<file path="config.mk">
export PLATFORM = ihp-sg13g2
export DESIGN_NAME = cs_response_packer
export DESIGN_NICKNAME = d
export VERILOG_FILES = /design/src/rtl/cs_response_packer.sv
export SDC_FILE = /design/constraint.sdc
export NUM_CORES = 1
export LEC_CHECK = 0
export BUFFER_PORTS_ARGS = -buffer_cell sg13g2_buf_2
export CORE_UTILIZATION = 38
export CTS_CLUSTER_DIAMETER = 100
export DETAILED_ROUTE_END_ITERATION = 8
export PLACE_DENSITY_LB_ADDON = 0.1
export SYNTH_ARGS = -nofsm -noshare
export SYNTH_HDL_FRONTEND = slang
export SYNTH_SLANG_ARGS = --single-unit
</file>
<file path="constraint.sdc">
create_clock -name clk64 -period 2.28 [get_ports clk64]
set_input_delay 0.456 -clock clk64 [delete_from_list [all_inputs] [get_ports clk64]]
set_output_delay 0.456 -clock clk64 [all_outputs]
set_load 0.005 [all_outputs]
</file>
<file path="src/rtl/cs_response_packer.sv">
// cs_response_packer
// Collects register-readback / RSSI response records in the clk64 domain and
// packs them into one 128-word in-band packet on control channel 0x1F. The
// packet is streamed word-by-word onto the rx_WR write bus.
//
// Ports:
//   clk64          clk64 domain clock
//   reset          synchronous, active-high reset
//   resp_valid     response record offered
//   resp_ready     record taken on a cycle with resp_valid & resp_ready
//   resp_opcode    subpacket opcode (8 bits)
//   resp_rid       request id echoed to the host (6 bits)
//   resp_data      response value (32 bits)
//   rx_WR_enabled  consumer has room for one full packet
//   rx_WR          rx_databus holds a valid packet word
//   rx_databus     packet word (16 bits)
//   rx_WR_done     one-cycle pulse after the last word of a packet
//   pkts_sent      count of completed packets, wraps
module cs_response_packer #(
    parameter int PKT_WORDS     = 128,
    parameter int MAX_SUB       = 31,
    parameter int FLUSH_TIMEOUT = 1024
) (
    input  logic        clk64,
    input  logic        reset,
    input  logic        resp_valid,
    output logic        resp_ready,
    input  logic [7:0]  resp_opcode,
    input  logic [5:0]  resp_rid,
    input  logic [31:0] resp_data,
    input  logic        rx_WR_enabled,
    output logic        rx_WR,
    output logic [15:0] rx_databus,
    output logic        rx_WR_done,
    output logic [15:0] pkts_sent
);

    localparam int                 TIMER_W    = $clog2(FLUSH_TIMEOUT + 1);
    localparam logic [TIMER_W-1:0] TIMEOUT    = TIMER_W'(FLUSH_TIMEOUT);
    localparam logic [6:0]         LAST_IDX   = 7'(PKT_WORDS - 1);
    localparam logic [5:0]         FULL_COUNT = 6'(MAX_SUB);
    localparam logic [4:0]         LAST_SLOT  = 5'(MAX_SUB - 1);

    typedef enum logic [1:0] {
        COLLECT = 2'd0,
        EMIT    = 2'd1,
        DONE    = 2'd2
    } state_t;

    state_t             state;
    state_t             state_next;
    logic [6:0]         widx;
    logic [6:0]         widx_next;
    logic [6:0]         next_idx;
    logic [4:0]         sub_idx;
    logic [5:0]         count;
    logic [5:0]         sub_count;
    logic [4:0]         wr_ptr;
    logic [4:0]         rd_ptr;
    logic [TIMER_W-1:0] timer;
    logic [45:0]        fifo_mem [MAX_SUB];
    logic [45:0]        head;
    logic [7:0]         head_opcode;
    logic [5:0]         head_rid;
    logic [31:0]        head_data;
    logic               push;
    logic               pop;
    logic               start_flush;
    logic               latch_len;
    logic               wr_next;
    logic               done_next;
    logic [15:0]        word_next;
    logic [15:0]        pkts_sent_next;

    // Flush when the FIFO is full or the oldest record has aged out, but only
    // while the consumer reports room for a whole packet.
    assign start_flush = (state == COLLECT) && rx_WR_enabled &&
                         ((count == FULL_COUNT) || ((count != 6'd0) && (timer >= TIMEOUT)));

    // A record is never taken on the flush cycle, so the latched length always
    // matches what gets popped during EMIT.
    assign resp_ready = !reset && (state == COLLECT) && (count < FULL_COUNT) && !start_flush;
    assign push       = resp_valid && resp_ready;

    assign head        = fifo_mem[rd_ptr];
    assign head_opcode = head[45:38];
    assign head_rid    = head[37:32];
    assign head_data   = head[31:0];

    // Word widx is on the bus; the word being prepared is widx+1. Subpacket k
    // occupies words 4+4k..7+4k, hence the slot is next_idx/4 - 1.
    assign next_idx = widx + 7'd1;
    assign sub_idx  = next_idx[6:2] - 5'd1;

    assign pkts_sent_next = pkts_sent + {15'd0, (state == DONE)};

    // Next-state and next-output logic; outputs are registered below.
    always_comb begin
        state_next = state;
        widx_next  = widx;
        wr_next    = 1'b0;
        word_next  = 16'h0000;
        done_next  = 1'b0;
        pop        = 1'b0;
        latch_len  = 1'b0;
        unique case (state)
            COLLECT: begin
                if (start_flush) begin
                    state_next = EMIT;
                    widx_next  = 7'd0;
                    wr_next    = 1'b1;
                    word_next  = {3'b000, 4'h0, count, 3'b000};
                    latch_len  = 1'b1;
                end
            end
            EMIT: begin
                if (widx == LAST_IDX) begin
                    state_next = DONE;
                    done_next  = 1'b1;
                end else begin
                    widx_next = next_idx;
                    wr_next   = 1'b1;
                    if (next_idx == 7'd1) begin
                        word_next = 16'h001F;
                    end else if (next_idx < 7'd4) begin
                        word_next = 16'hFFFF;
                    end else if ({1'b0, sub_idx} < sub_count) begin
                        unique case (next_idx[1:0])
                            2'd0: word_next = {head_opcode, 8'd6};
                            2'd1: word_next = {10'b0, head_rid};
                            2'd2: word_next = head_data[31:16];
                            default: begin
                                word_next = head_data[15:0];
                                pop       = 1'b1;
                            end
                        endcase
                    end
                end
            end
            DONE: begin
                state_next = COLLECT;
            end
            default: begin
                state_next = COLLECT;
            end
        endcase
    end

    // State register, FIFO bookkeeping, flush timer and registered bus outputs.
    always_ff @(posedge clk64) begin
        if (reset) begin
            state      <= COLLECT;
            widx       <= 7'd0;
            sub_count  <= 6'd0;
            count      <= 6'd0;
            wr_ptr     <= 5'd0;
            rd_ptr     <= 5'd0;
            timer      <= '0;
            rx_WR      <= 1'b0;
            rx_databus <= 16'h0000;
            rx_WR_done <= 1'b0;
            pkts_sent  <= 16'h0000;
        end else begin
            state      <= state_next;
            widx       <= widx_next;
            rx_WR      <= wr_next;
            rx_databus <= word_next;
            rx_WR_done <= done_next;
            pkts_sent  <= pkts_sent_next;
            if (latch_len) begin
                sub_count <= count;
            end
            if (push) begin
                wr_ptr <= (wr_ptr == LAST_SLOT) ? 5'd0 : wr_ptr + 5'd1;
                count  <= count + 6'd1;
            end else if (pop) begin
                rd_ptr <= (rd_ptr == LAST_SLOT) ? 5'd0 : rd_ptr + 5'd1;
                count  <= count - 6'd1;
            end
            // The timer stays at zero until the first record is in the FIFO,
            // then ages that record; it holds during EMIT and clears in DONE.
            if ((count == 6'd0) || (state == DONE)) begin
                timer <= '0;
            end else if ((state == COLLECT) && (timer != TIMEOUT)) begin
                timer <= timer + 1'b1;
            end
        end
    end

    // Record storage carries no reset; occupancy is tracked by the pointers.
    always_ff @(posedge clk64) begin
        if (push) begin
            fifo_mem[wr_ptr] <= {resp_opcode, resp_rid, resp_data};
        end
    end

endmodule

</file>
# Yosys cells after proc, flatten, opt, wreduce, memory -nomap -nowiden
# Memories as Yosys holds them, arrays and structs flattened. A register that Yosys moved wholly into a read port is not among the register bits.
# Index checks and enable logic that the tools add are counted.
# totals
register_bits,76
latchBits,0
mem_bits_rw,1426
romBits,0
input_bits,50
out_inout_bits,35
word_cells,95
n_memories,1
# op_classes
addsub,8
mul,0
n_div,0
magnitude_cmp,4
eq_ne,13
n_shift,0
n_mux,32
n_bitwise,2
reduce_logical,24
# memory_table
name,depth,width,rd,rd_ports_with_merged_regs,write_ports,line_no,rtl
fifo_mem,31,46,1,1,1,61,logic [45:0] fifo_mem [MAX_SUB];
# ops
cell,n
$mux W16,4
$pmux W16 S3,1
$pmux W16 S2,1
$mux W5,4
$add A16 B1 Y16,1
$mux W7,2
$pmux W7 S2,1
$mux W1,12
$mux W6,2
$add A11 B1 Y11 const B,1
$ge A11 B11 Y1 const B,1
$ne A11 B11 Y1 const B,1
$add A5 B1 Y5 const B,2
$eq A5 B5 Y1 const B,2
$mux W9,1
$logic_and A1 B1 Y1,8
$add A7 B1 Y7 const B,1
$eq A7 B1 Y1 const B,1
$eq A7 B7 Y1 const B,1
$lt A7 B3 Y1 const B,1
$add A6 B1 Y6 const B,1
$eq A6 B5 Y1 const B,1
$logic_not A6 Y1,1
$lt A5 B6 Y1,1
other kinds (19),31

# Depth between registers and ports, before layout
# Gate-level depths: netlist (run 1).
# logic_depth
word_depth,12
depth_mapped,12
ltp_nobuf,7

# Least setup slack after synthesis (run 1)
# OpenSTA, ideal clock, no wires.
# synth_timing
path_kind,input-to-reg
startpoint,in reset
endpoint,mem fifo_mem[0][10]
setup_ns,0.118
arrival_ns,1.492
t_required_ns,2.162
slack_ns,0.670
cell_stages,10
n_path_buf,3
path_cell_list,nor4_2 -> o21ai_1 -> nor2_2 -> nand2b_2 -> buf_8 -> nor4_2 -> nand2_2 -> buf_8 -> buf_16 -> mux2_1
# synth_via
elab_chain_cells,7
# synth_rtl
item,line_no,rtl
from (decl),25,"input logic reset,"
$logic_not A1 Y1,82,assign resp_ready = !reset && (state == COLLECT) && (count < FULL_COUNT) && !start_flush;
$logic_and A1 B1 Y1 (3 in a row),82,
$logic_and A1 B1 Y1,83,assign push = resp_valid && resp_ready;
$mux W1,192,if (push) begin
$mux W1 (not written as such),193,"fifo_mem[wr_ptr] <= {resp_opcode, resp_rid, resp_data};"
to (decl),61,
# Every way passes these cells.

# Final worst setup path (run 1)
# layout_timing
startpoint,reg count[5]
endpoint,mem fifo_mem[4][10]
# layout_via
elab_chain_cells,9
elab_cells_between_ends,12
cone_classes,1 x order compare; 1 x eq/ne; 2 x mux; 8 x reduce/logical
# layout_rtl
item,line_no,rtl
from (decl),56,logic [5:0] count;
from (signal assigned),175,count <= count + 6'd1;
from (signal assigned),178,count <= count - 6'd1;
"parallel branches: the longest is 5 deep, another holds $lt A6 B5 Y1",-,
$logic_and A1 B1 Y1 *,82,
$logic_and A1 B1 Y1 *,83,
$mux W1 *,192,
$mux W1 (not written as such) *,193,
# Every way passes the cells marked *.

==> flow_metrics.tcl, run 1 <==
set metrics [dict create \
    first_iter_violations 1560 \
    outcome "finished, violations left" \
    max_freq_mhz 455 \
    fin_crit_ns 2.20 \
    root_buffer "buf_16" \
    grt_pass1_wl_um 416000 \
    overflow 0 \
    wl_per_cell_um 44.0 \
    io_pins 85 \
    via_count 40900 \
    drive_gt1_share_pct 10.7 \
    cp-endpoint "fifo_mem[4][10]" \
    cts_buffers 239 \
    cts_max_level 5 \
    grt_max_degree 17 \
    cp.required_ns 2.62 \
    p_per_area_nw_per_um2 408 \
    nets 6811 \
    drv_fanout 1 \
    postCtsHoldBufs 0 \
    maxSlewViolCount 0 \
    die_y_um 621 \
    post_dp_cell_area_um2 142000 \
    track_usage_pct 9.81 \
    syn_area_um2 131000 \
    yosysWarnings 1 \
    worst_hold_path_type "primary input to register" \
    synth_seq_cells 1507 \
    tns_ns 0 \
    end_kind "register" \
    syn_area_per_cell_um2 27.9 \
    ys_seq_area_share_pct 56.5 \
    maxCapViolCount 0 \
    yosysUniqueCellTypes 40 \
    die_x_um 621 \
    routed_wl_um 298000 \
    via_per_inst 6.05 \
    netlist.area_leader.share_pct 56.5 \
    slew_headroom_pct 71.4 \
    crit_path_max_fanout 8 \
    dp_hpwl_um 222000 \
    grt_pass1_vias 45700 \
    syn2layout_area_growth_pct 17.5 \
    gp_congestion 0.447 \
    synthCells 4680 \
    rrSetupSlack_ns 0.08 \
    cts_buffer_depth 4 \
    rows 154 \
    io_buffers 84 \
    rr_endpoint "fifo_mem[4][10]" \
    p_leak_nw 12800 \
    ys.flop_type "dfrbpq_1" \
    holdWs_ns 0.215 \
    cts_tree "done" \
    yosysTopAreaCell "dfrbpq_1" \
    worstPathArrival_ns 2.54 \
    ant_nets 0 \
    antenna_found_initial 3 \
    min_period_over_period_pct 96.5 \
    hold_viol 0 \
    clock-sinks 1507 \
    reg2regPathDepth 9 \
    setup_viol 0 \
    critPathKind "register to register" \
    design_area_um2 154000 \
    taps 0 \
    die_area_um2 386000 \
    firstDrtPassIters 5 \
    yosys-top-cells-area "dfrbpq_1, mux2_1, mux4_1" \
    startpoint_type "register" \
    route.detailed.drc 0 \
    critPathLaunch "count[5]" \
    ir_drop_uv 7270 \
    core_um2 341000 \
    violations "max-fanout violations" \
    clk_latency_ns 0.46 \
    finClkSkew_ns 0.0155 \
    initial_utilization_pct 38.3 \
    reg2reg_from "count[5]" \
    clk_pin_slew_ns 0.02 \
    worstMarginPinSlew_ns 0.716 \
]
[registers in the layout, indices dropped and copies added (netlist names), named ones only]
register / cells
widx: 7
timer: 11
count: 6
fifo_mem: 1426
state: 2
pkts_sent: 16
rx_databus: 16
rd_ptr: 5
rx_WR_done: 1
wr_ptr: 5
sub_count: 6
rx_WR: 1
[layout by cell type (no fill, tap or decap), types with 23 or more instances in the layout]
cell type / count
buf_4: 97
nor2_1: 102
tiehi: 1507
buf_16: 247
buf_1: 446
dfrbpq_1: 1504
nand2_1: 87
mux2_1: 1515
nor2b_1: 49
mux4_1: 377
buf_8: 78
and2_1: 33
nand3_1: 23
buf_2: 268
a21oi_1: 102
a22oi_1: 43
o21ai_1: 70
[cell families (layout without fill, tap and decap cells)]
family / count (synthesis) / in the layout / synth area share (%)
multiplexers: 1892 / 1892 / 32.0
flip-flops: 1507 / 1507 / 56.5
buffers and inverters: 578 / 1157 / 6.36
AND/OR/NAND/NOR: 429 / 429 / 2.96
AO/OA/AOI/OAI: 245 / 245 / 1.86
XOR/XNOR: 28 / 28 / 0.311
other: 1 / 1508 / 0.00555
[report_power, final]
| part | internal, W | total, W | switching, W |
|---|---|---|---|
| registers | 0.0367 | 0.0369 | 0.000233 |
| logic | 0.000810 | 0.00181 | 0.000995 |
| clock network | 0.0155 | 0.0239 | 0.00834 |
[through the flow]
step | power [W] | util [%] | cells | setup WS [ns]
after CTS | 0.0628 | 45.0 | 6760 | 0.0111
after global routing | 0.0640 | 45.0 | 6766 | -0.00918
after detailed placement | 0.0390 | 41.7 | 6514 | -0.364
final | 0.0626 | 45.0 | 6766 | 0.0799
after global placement | 0.0390 | 41.7 | 6513 | -0.330
after floorplan | 0.0385 | - | 6186 | 0.670
[final cells by class]
cell class,instances,area (µm²)
Clock buffer,243,11000
Tie cell,1507,10900
Inverter,19,105
Sequential cell,1507,73800
Fill cell,18900,188000
Clock inverter,2,12.7
Multi-Input combinational cell,2594,48600
Antenna cell,1,5.44
Timing Repair Buffer,893,9100
[Yosys cell counts, types with 2 or more instances]
master	n
mux2_1	1515
dfrbpq_1	1507
mux4_1	377
buf_1	241
buf_8	135
nor2_1	106
a21oi_1	104
buf_2	91
nand2_1	87
o21ai_1	70
buf_4	56
nor2b_1	50
a22oi_1	43
buf_16	36
and2_1	33
nand3_1	23
nor3_1	21
inv_1	18
nand2b_1	18
nand4_1	18
a221oi_1	15
xor2_1	15
xnor2_1	13
a21o_1	12
or2_1	12
nor4_1	10
nand3b_1	9
nor3_2	9
and4_1	8
and3_1	7
nor4_2	6
nand2_2	4
nor2_2	3
or3_1	2
[how the worst min path moves through the flow]
stage	start	to	slack (ns)	cells after the start
2_1_floorplan	rd_ptr[2]	register	0.28	2
3_3_place_gp	widx[5]	widx[5]	0.30	2
3_5_place_dp	fifo_mem[26][16]	fifo_mem[26][16]	0.31	1
4_1_cts	resp_data[7]	fifo_mem[14][7]	0.06	2
5_1_grt	resp_data[7]	fifo_mem[10][7]	0.08	2
6_report	resp_data[7]	fifo_mem[14][7]	0.21	2
[worst max-delay path, stage by stage (launching register included)]
cell and delay, ns:
dfrbpq_1 0.26, nor4_2 0.25, a21oi_2 0.14, nor3_2 0.25
nand3_1 0.30, nor3_2 0.19, buf_2 0.15, buf_2 0.15
buf_2 0.20, mux2_1 0.19
[what timing repair did]
action                                  4_1_cts  5_1_grt
endpoints found under the setup margin       11      100
setup buffers                                 1        5
pin swaps                                     7       13
resized for setup                            31       17
[per-layer routing]
layer   track usage (%)  wire length (µm)
Metal5                0                19
Metal4           0.0403              1960
Metal3             17.7            147000
Metal2             21.7            149000
No activity file was read; power rests on OpenSTA's default activity.
==> inputs of run 2 (changes only) <==
--- a/config.mk
+++ b/config.mk
@@ -6,7 +6,7 @@
 export NUM_CORES = 1
 export LEC_CHECK = 0
 export BUFFER_PORTS_ARGS = -buffer_cell sg13g2_buf_2
-export CORE_UTILIZATION = 38
+export CORE_UTILIZATION = 42
 export CTS_CLUSTER_DIAMETER = 100
 export DETAILED_ROUTE_END_ITERATION = 8
 export PLACE_DENSITY_LB_ADDON = 0.1
==> constraint.sdc (replaced) <==
create_clock -name clk64 -period 2.58 [get_ports clk64]
set_input_delay 0.516 -clock clk64 [delete_from_list [all_inputs] [get_ports clk64]]
set_output_delay 0.516 -clock clk64 [all_outputs]
set_load 0.005 [all_outputs]
==> flow_metrics.tcl, run 2 (synthesis results as in run 1) <==
set metrics [dict create \
    reg2regPathDepth 9 \
    max_freq_mhz 436 \
    via_count 41000 \
    largest_reg_flops 1426 \
    nets 6758 \
    hold_path_depth 2 \
    root_buffer "buf_16" \
    startpoint_type "register" \
    end_kind "register" \
    p_per_area_nw_per_um2 362 \
    cts_buffers 238 \
    p_leak_nw 10900 \
    post_dp_cell_area_um2 141000 \
    cts_setup_buffers 0 \
    outcome "finished, violations left" \
    via_per_inst 6.10 \
    gp_congestion 0.457 \
    clk_latency_ns 0.45 \
    die_x_um 593 \
    setup_viol 0 \
    cts_max_level 5 \
    drv_fanout 1 \
    cts_buffer_depth 4 \
    first_iter_violations 1696 \
    worst_hold_path_type "primary input to register" \
    critPathKind "register to register" \
    route.detailed.drc 0 \
    rows 147 \
    grt_pass1_wl_um 400000 \
    core_um2 310000 \
    maxCapViolCount 0 \
    slew_headroom_pct 77.0 \
    final_cell_mix "mux2_1, dfrbpq_1, tiehi" \
    initial_utilization_pct 42.2 \
    hold_viol 0 \
    finClkSkew_ns 0.0129 \
    postCtsHoldBufs 0 \
    top_register "fifo_mem" \
    overflow 0 \
    io_buffers 84 \
    routed_wl_um 284000 \
    cts_tree "done" \
    fin_crit_ns 2.29 \
    reg_top3 "fifo_mem x1426, pkts_sent x16, rx_databus x16" \
    firstDrtPassIters 5 \
    die_y_um 593 \
    antenna_found_initial 4 \
    design_area_um2 152000 \
    crit_path_max_fanout 8 \
    taps 0 \
    final_common_cell "mux2_1" \
    grt_max_degree 17 \
    min_period_over_period_pct 88.9 \
    syn2layout_area_growth_pct 16.3 \
    num_antenna_cells 0 \
    cts_resized 0 \
    io_pins 85 \
    grt_pass1_vias 45200 \
    worstPathArrival_ns 2.61 \
    clk_pin_slew_ns 0.03 \
    track_usage_pct 10.3 \
    die_area_um2 351000 \
    maxSlewViolCount 0 \
    postLayoutCoreUtil_pct 49.1 \
    ant_nets 0 \
    drive_gt1_share_pct 9.36 \
    wl_per_cell_um 42.3 \
    cp.required_ns 2.90 \
    holdWs_ns 0.280 \
    clock-sinks 1507 \
    worstMarginPinSlew_ns 0.576 \
    rsz0062_at_grt "no" \
    dp_hpwl_um 210000 \
    violations "max-fanout violations" \
    tns_ns 0 \
    ir_drop_uv 25400 \
]
run 2: cell count changes in the layout (fill, tap and decap cells not counted), sizes merged:
| cell | before | now |
|---|---|---|
| buf | 1136 | 1082 |
| antennanp | 1 | 0 |
| inv | 21 | 22 |
run 2: report_power, final:
part / internal, W / switching (W)
registers: 0.0324 / 0.000201
logic: 0.000717 / 0.000904
clock network: 0.0136 / 0.00722
total: 0.0467 / 0.00832
run 2: path summary, 6_finish.rpt:
kind                        start          endpoint  slack (ns)
setup / recovery         register    rx_databus[12]        0.29
hold / removal      resp_data[23]  fifo_mem[22][23]        0.28
setup reg to reg         register    rx_databus[12]        0.29
hold reg to reg   fifo_mem[7][21]   fifo_mem[7][21]        0.31
run 2: worst max-delay path: stages, from the launching register on:
cell      delay [ns]
dfrbpq_1        0.22
buf_4           0.20
buf_4           0.19
buf_4           0.19
buf_2           0.23
buf_2           0.26
mux4_1          0.30
mux4_1          0.30
a221oi_1        0.16
a21oi_1         0.08
run 2: through the flow:
stage | total power (W) | worst slack, ns | instances
2_1_floorplan | 0.0340 | 0.910 | 6186
3_3_place_gp | 0.0345 | 0.180 | 6468
3_5_place_dp | 0.0345 | 0.135 | 6468
4_1_cts | 0.0552 | 0.268 | 6712
5_1_grt | 0.0563 | 0.111 | 6712
6_report | 0.0551 | 0.288 | 6712
run 2: metal layers:
| layer | track usage, % | vias to the layer above | share of wire (%) | wire length (µm) |
|---|---|---|---|---|
| Metal1 | - | 21300 | - | - |
| Metal2 | 22.8 | 19400 | 50 | 141000 |
| Metal3 | 18.4 | 335 | 49 | 140000 |
| Metal4 | 0.0770 | 9 | 1.1 | 3000 |
| Metal5 | 0.0306 | - | 0.11 | 305 |
run 2: layout make-up:
class                           count  area (µm²)
Clock buffer                      241       10900
Clock inverter                      3        20.0
Fill cell                       16500      158000
Inverter                           19         105
Multi-Input combinational cell   2594       48600
Sequential cell                  1507       73800
Tie cell                         1507       10900
Timing Repair Buffer              841        7570
